**src/rtl/fios_pe_sequencer.sv**
```systemverilog
// fios_pe_sequencer: control sequencer for one FIOS Montgomery multiply
// on a 17-bit-word PE chain. Walks the outer loop over a-words (i) and
// the AB / MP inner loops over b/p-words (j), with an m-wait (w) between
// them. It drives the per-cycle PE control vector and the word addresses.
//
// Ports:
//   clock_i, reset_i      clock, synchronous active-high reset
//   start_i               one-cycle start request (ignored while busy)
//   busy_o, done_o        operation in flight / one-cycle completion pulse
//   a_reg_en_o            load a-word into PE
//   m_reg_en_o            capture m = RES[16:0]
//   mux_A/B/C_sel_o       PE operand mux selects
//   CREG_en_o             DSP C register enable
//   OPMODE_o              DSP OPMODE
//   RES_delay_en_o        feedback delay-line enable
//   a_idx_o, word_idx_o   outer (a-word) and inner (b/p-word) indices
module fios_pe_sequencer #(
    parameter int S     = 16,
    parameter int ABREG = 1,
    parameter int MREG  = 1,
    localparam int L    = 1 + ABREG + MREG,
    localparam int IW   = $clog2(S)
) (
    input  logic          clock_i,
    input  logic          reset_i,
    input  logic          start_i,
    output logic          busy_o,
    output logic          done_o,
    output logic          a_reg_en_o,
    output logic          m_reg_en_o,
    output logic [1:0]    mux_A_sel_o,
    output logic [1:0]    mux_B_sel_o,
    output logic [1:0]    mux_C_sel_o,
    output logic          CREG_en_o,
    output logic [8:0]    OPMODE_o,
    output logic          RES_delay_en_o,
    output logic [IW-1:0] a_idx_o,
    output logic [IW-1:0] word_idx_o
);

    localparam int WW = $clog2(L + 1);

    localparam logic [8:0] OPM_ZERO = 9'h000;
    localparam logic [8:0] OPM_MUL  = 9'h005;
    localparam logic [8:0] OPM_MAC  = 9'h035;

    localparam logic [1:0] A_AREG = 2'd0;
    localparam logic [1:0] A_RES  = 2'd1;
    localparam logic [1:0] A_MREG = 2'd2;
    localparam logic [1:0] A_ZERO = 2'd3;

    localparam logic [1:0] B_BW   = 2'd0;
    localparam logic [1:0] B_PP0  = 2'd1;
    localparam logic [1:0] B_PW   = 2'd2;
    localparam logic [1:0] B_ZERO = 2'd3;

    localparam logic [1:0] C_CIN  = 2'd0;
    localparam logic [1:0] C_RESD = 2'd1;

    localparam logic [IW-1:0] J_LAST = IW'(S - 1);
    localparam logic [WW-1:0] W_LAST = WW'(L - 1);

    typedef enum logic [2:0] {
        ST_IDLE,
        ST_LOAD_A,
        ST_AB,
        ST_MCALC,
        ST_MWAIT,
        ST_MP,
        ST_DRAIN,
        ST_DONE
    } state_t;

    state_t        state_q, state_d;
    logic [IW-1:0] i_q, i_d;
    logic [IW-1:0] j_q, j_d;
    logic [WW-1:0] w_q, w_d;

    logic          busy_q, busy_d;
    logic          done_q, done_d;
    logic          a_reg_en_q, a_reg_en_d;
    logic          m_reg_en_q, m_reg_en_d;
    logic [1:0]    mux_a_sel_q, mux_a_sel_d;
    logic [1:0]    mux_b_sel_q, mux_b_sel_d;
    logic [1:0]    mux_c_sel_q, mux_c_sel_d;
    logic          creg_en_q, creg_en_d;
    logic [8:0]    opmode_q, opmode_d;
    logic          res_delay_en_q, res_delay_en_d;
    logic [IW-1:0] a_idx_q, a_idx_d;
    logic [IW-1:0] word_idx_q, word_idx_d;

    logic j_last, i_last, w_last;

    assign j_last = (j_q == J_LAST);
    assign i_last = (i_q == J_LAST);
    assign w_last = (w_q == W_LAST);

    // Sequencing: counters and next state.
    always_comb begin
        state_d = state_q;
        i_d     = i_q;
        j_d     = j_q;
        w_d     = w_q;
        unique case (state_q)
            ST_IDLE: begin
                if (start_i) begin
                    state_d = ST_LOAD_A;
                    i_d     = '0;
                end
            end
            ST_LOAD_A: begin
                state_d = ST_AB;
                j_d     = '0;
            end
            ST_AB: begin
                if (j_last) begin
                    state_d = ST_MCALC;
                    j_d     = '0;
                end else begin
                    j_d = j_q + 1'b1;
                end
            end
            ST_MCALC: begin
                state_d = ST_MWAIT;
                w_d     = '0;
            end
            ST_MWAIT: begin
                if (w_last) begin
                    state_d = ST_MP;
                    w_d     = '0;
                    j_d     = '0;
                end else begin
                    w_d = w_q + 1'b1;
                end
            end
            ST_MP: begin
                if (j_last) begin
                    j_d = '0;
                    if (i_last) begin
                        state_d = ST_DRAIN;
                        w_d     = '0;
                    end else begin
                        state_d = ST_LOAD_A;
                        i_d     = i_q + 1'b1;
                    end
                end else begin
                    j_d = j_q + 1'b1;
                end
            end
            ST_DRAIN: begin
                if (w_last) begin
                    state_d = ST_DONE;
                    w_d     = '0;
                end else begin
                    w_d = w_q + 1'b1;
                end
            end
            ST_DONE: begin
                state_d = ST_IDLE;
                i_d     = '0;
            end
            default: begin
                state_d = ST_IDLE;
            end
        endcase
    end

    // Control vector is decoded from the *next* state so that, once
    // registered, it lines up with the cycles spent in that state.
    always_comb begin
        busy_d         = 1'b1;
        done_d         = 1'b0;
        a_reg_en_d     = 1'b0;
        m_reg_en_d     = 1'b0;
        mux_a_sel_d    = A_ZERO;
        mux_b_sel_d    = B_ZERO;
        mux_c_sel_d    = C_CIN;
        creg_en_d      = 1'b0;
        opmode_d       = OPM_ZERO;
        res_delay_en_d = 1'b0;
        a_idx_d        = i_d;
        word_idx_d     = '0;
        unique case (state_d)
            ST_IDLE: begin
                busy_d  = 1'b0;
                a_idx_d = '0;
            end
            ST_LOAD_A: begin
                a_reg_en_d = 1'b1;
            end
            ST_AB: begin
                mux_a_sel_d    = A_AREG;
                mux_b_sel_d    = B_BW;
                // First a-word starts from the external C; later ones
                // accumulate onto the fed-back partial result.
                mux_c_sel_d    = (i_d == '0) ? C_CIN : C_RESD;
                opmode_d       = OPM_MAC;
                creg_en_d      = 1'b1;
                res_delay_en_d = 1'b1;
                word_idx_d     = j_d;
            end
            ST_MCALC: begin
                mux_a_sel_d = A_RES;
                mux_b_sel_d = B_PP0;
                opmode_d    = OPM_MUL;
            end
            ST_MWAIT: begin
                // m emerges from the DSP pipe on the last wait cycle.
                m_reg_en_d = (w_d == W_LAST);
            end
            ST_MP: begin
                mux_a_sel_d    = A_MREG;
                mux_b_sel_d    = B_PW;
                mux_c_sel_d    = C_RESD;
                opmode_d       = OPM_MAC;
                creg_en_d      = 1'b1;
                res_delay_en_d = 1'b1;
                word_idx_d     = j_d;
            end
            ST_DRAIN: begin
                busy_d = 1'b1;
            end
            ST_DONE: begin
                done_d = 1'b1;
            end
            default: begin
                busy_d = 1'b0;
            end
        endcase
    end

    always_ff @(posedge clock_i) begin
        if (reset_i) begin
            state_q        <= ST_IDLE;
            i_q            <= '0;
            j_q            <= '0;
            w_q            <= '0;
            busy_q         <= 1'b0;
            done_q         <= 1'b0;
            a_reg_en_q     <= 1'b0;
            m_reg_en_q     <= 1'b0;
            mux_a_sel_q    <= A_ZERO;
            mux_b_sel_q    <= B_ZERO;
            mux_c_sel_q    <= C_CIN;
            creg_en_q      <= 1'b0;
            opmode_q       <= OPM_ZERO;
            res_delay_en_q <= 1'b0;
            a_idx_q        <= '0;
            word_idx_q     <= '0;
        end else begin
            state_q        <= state_d;
            i_q            <= i_d;
            j_q            <= j_d;
            w_q            <= w_d;
            busy_q         <= busy_d;
            done_q         <= done_d;
            a_reg_en_q     <= a_reg_en_d;
            m_reg_en_q     <= m_reg_en_d;
            mux_a_sel_q    <= mux_a_sel_d;
            mux_b_sel_q    <= mux_b_sel_d;
            mux_c_sel_q    <= mux_c_sel_d;
            creg_en_q      <= creg_en_d;
            opmode_q       <= opmode_d;
            res_delay_en_q <= res_delay_en_d;
            a_idx_q        <= a_idx_d;
            word_idx_q     <= word_idx_d;
        end
    end

    assign busy_o         = busy_q;
    assign done_o         = done_q;
    assign a_reg_en_o     = a_reg_en_q;
    assign m_reg_en_o     = m_reg_en_q;
    assign mux_A_sel_o    = mux_a_sel_q;
    assign mux_B_sel_o    = mux_b_sel_q;
    assign mux_C_sel_o    = mux_c_sel_q;
    assign CREG_en_o      = creg_en_q;
    assign OPMODE_o       = opmode_q;
    assign RES_delay_en_o = res_delay_en_q;
    assign a_idx_o        = a_idx_q;
    assign word_idx_o     = word_idx_q;

endmodule

```
**config.mk**
```make
export PLATFORM = asap7
export DESIGN_NAME = fios_pe_sequencer
export DESIGN_NICKNAME = d
export VERILOG_FILES = /design/src/rtl/fios_pe_sequencer.sv
export SDC_FILE = /design/constraint.sdc
export NUM_CORES = 1
export LEC_CHECK = 0
export ABC_AREA = 1
export BUFFER_PORTS_ARGS = -buffer_cell BUFx4_ASAP7_75t_R
export CAP_MARGIN = 10
export CORE_ASPECT_RATIO = 1.1
export CORE_UTILIZATION = 60
export CORNER = TC
export CTS_CLUSTER_SIZE = 30
export DETAILED_ROUTE_END_ITERATION = 8
export PLACE_DENSITY = 0.95
export SLEW_MARGIN = 5
export SYNTH_ARGS = -nofsm -noshare
export SYNTH_HDL_FRONTEND = slang
export SYNTH_SLANG_ARGS = --single-unit
```
**constraint.sdc**
```tcl
# times in ps, capacitances in fF
create_clock -name clock_i -period 560 [get_ports clock_i]
set_input_delay 0 -clock clock_i [delete_from_list [all_inputs] [get_ports clock_i]]
set_output_delay 0 -clock clock_i [all_outputs]
set_load 1 [all_outputs]
```
==> metrics.cfg <==
[power_and_ir_drop]
worst_ir_drop_vdd_mv=2.61
p_leak_nw=24.8
power_uw=285
power_density_nw_per_um2=10200
swShare_pct=42.3
p_clk_share_pct=13.5
switching_power_uw=121
power_frac_comb_pct=50.4
p_int_uw=164
sequentialPowerShare_pct=36.1

[clocking]
clkTransAtPathRegs_ps=30
cts_sinks=31
cts_root_buf=BUFx2
cts_buffers=5
cts_setup_buffers=0
worstSkewPairLatency_ps=50
cts_tree=done
clock_path_buffers=2
htree_levels=2

[yosys]
yosysSeqAreaShare_pct=37.1
synthArstFlopShare_pct=0
yosys.area_share.xor_xnor_pct=1.32
yosysTopAreaCell=DFFHQNx1
synth_area_um2=24.4
yosysWarningCount=1
synth_comb_area_leader=simple AND/OR/NAND/NOR gates
synth_top_area_share_pct=37.1
synthFlopType=DFFHQNx1
synthSimpleGateAreaFrac_pct=31.6
ys_ff_latch=31
synthAdderAreaFrac_pct=0
synth_cell_type_count=27
synth-compound-area-share_pct=15.6
synth_top_cells_by_area=DFFHQNx1 37%, NOR2x1 11%, INVx1 6.8%
synth_common_cells=38 x INVx1, 32 x NOR2x1, 31 x DFFHQNx1, 15 x NAND2x1, 13 x OAI21x1
postSynthAreaPerCell_um2=0.119
yosysMostFrequentCell=INVx1
syn-instance-count=204

[placement]
numPlacedInstances=266
dpl.hpwl_um=291
io_buffers=25
gp_congestion=0.478
dpl_cell_area_um2=27.1

[drt]
route.m4.wl_um=32
wl_per_cell_um=1.23
vias=1480
drc=0
drt-m2-wl_um=126
drtIter0Drc=15
antenna_left=0
dr_wl_m3_um=173
dr.pass1.iters=2
via_per_inst=5.34
wl_um=342

[sta]
final.setup_skew_ps=5.34
setup_violations=0
period_share_pct=60.5
hold_viol=0
hold_slack_ps=3.64
rsz0062_at_grt=false
fmax_ghz=2.95
tns_ps=0
relSlewSlack_pct=60.9
worst_pin_slew_ps=125
maxSlewViolCount=0
finalCriticalPeriod_ps=339

[grt]
grt_pass1_wl_um=590
grtUsageTotal_pct=6.58
overflow=0
grt_max_degree=11
grt_pass1_vias=1394

[worst_hold_path]
hold_depth=4
hp-class=primary input to flip-flop
hp-start=reset_i

[die]
die-height_um=8.68
fp.dieW_um=8.08
io_pins=32
core_um2=39.2
start_util_pct=62.2
fp.dieArea_um2=70.1
rows=24

[setup_path]
critPathMaxFanout=8
critPathMaxStageDelay_ps=96
startpoint=state_q[2]
crit_arrival_ps=381
reg2regPathDepth=8
worstSetupEndpointType=flip-flop
ff2ff_setup_slack_ps=221
worstPathCellList=NAND3x1 -> INVx1 -> NOR2x1 -> NAND2x1 -> OAI21x1 -> NOR2x2 -> OAI21x1 -> AOI21x1
worstPathRequired_ps=602
endpoint=mux_C_sel_o[0]
timing.rr.end=mux_C_sel_o[0]
r2r-start=state_q[2]
startpoint_type=flip-flop
cp_common_cell=OAI21x1
path_buf_inv=1
path_delay_family=compound AO/OA/AOI/OAI gates
path_depth=8
critPathKind=flip-flop to flip-flop
critical-path-slowest-cell=DFFHQNx1

[final_layout]
design_area_um2=28.0
drive_gt1_share_pct=30.1
fillers=195
antennaDiodeCount=0
area_growth_pct=15.0
final_cells=277
final_nets=231

[run]
maxCapViolCount=0

[status]
status=finished clean

## registers in the layout (all words and copies together), names as in the netlist
register        cells
RES_delay_en_o      1
w_q                 2
state_q             3
j_q                 4
m_reg_en_o          1
a_idx_o             4
OPMODE_o            2
i_q                 4
a_reg_en_o          1
busy_o              1
done_o              1
word_idx_o          4
mux_C_sel_o         1
mux_B_sel_o         2
## cell families (layout without fill, tap and decap cells)
family                 count (synthesis)  after routing
XOR/XNOR                               2              2
AO/OA/AOI/OAI                         33             33
other                                  1              6
flip-flops                            31             31
buffers and inverters                 60             80
AND/OR/NAND/NOR                       77             77
## layout by cell type (no fill, tap or decap), types with 4 or more instances in the layout
| master | netlist | layout |
|---|---|---|
| INVx1 | 38 | 38 |
| NOR2x1 | 32 | 32 |
| DFFHQNx1 | 31 | 31 |
| BUFx4 | 0 | 25 |
| NAND2x1 | 15 | 15 |
| OAI21x1 | 13 | 13 |
| AOI21x1 | 10 | 10 |
| BUFx2 | 12 | 9 |
| NOR2x2 | 8 | 8 |
| AND2x2 | 8 | 8 |
| TIELOx1 | 1 | 6 |
| OR3x1 | 4 | 4 |
| OA21x2 | 4 | 4 |
## power groups by stage
stage	clock, mW	combinational (mW)	sequential, mW
after floorplan	0	0.131	0.0992
after global placement	0	0.142	0.106
after detailed placement	0	0.144	0.106
after CTS	0.0387	0.145	0.103
after global routing	0.0401	0.151	0.104
final	0.0385	0.144	0.103
## per-layer routing
metal  GRT usage [%]  up-vias  share of wire [%]
M7                 0        -                  0
M6                 0        0                  0
M5              2.21        0                2.9
M4              3.09       16                9.4
M3              13.6       71                 51
M2              13.1      752                 37
M1                 -      641                  -
## timing repair
action	4_1_cts	5_1_grt
endpoints found under the hold margin	11	0
hold buffers	3	0
resized for setup	0	0
## stage by stage
step / util, % / worst slack, ps
floorplan: - / 287
CTS: 71.5 / 223
detailed placement: 69.2 / 230
global placement: 69.2 / 234
global route: 71.5 / 210
finish: 71.5 / 221
## cell type report
class	instances	area (um2)	share of cell area, %
Sequential cell	31	9.04	32.3
Clock buffer	8	0.671	2.39
Tap cell	48	1.40	4.99
Inverter	44	2.07	7.39
Multi-Input combinational cell	112	11.8	42.1
Tie cell	6	0.262	0.937
Timing Repair Buffer	28	2.77	9.89
## how the worst min path moves through the flow
stage / to / slack [ps]
floorplan: state_q[0] / -0.9
global placement: i_q[2] / 40
detailed placement: i_q[3] / 40
CTS: state_q[0] / 4
global route: state_q[0] / 6
finish: state_q[0] / 4
## worst register-to-register path: stages (launching register included)
cell and delay (ps):
DFFHQNx1 96, NAND3x1 53, INVx1 25, NOR2x1 16, NAND2x1 12, OAI21x1 22
NOR2x2 21, OAI21x1 63, AOI21x1 23
Note: power is estimated with default switching activity, not from simulation.
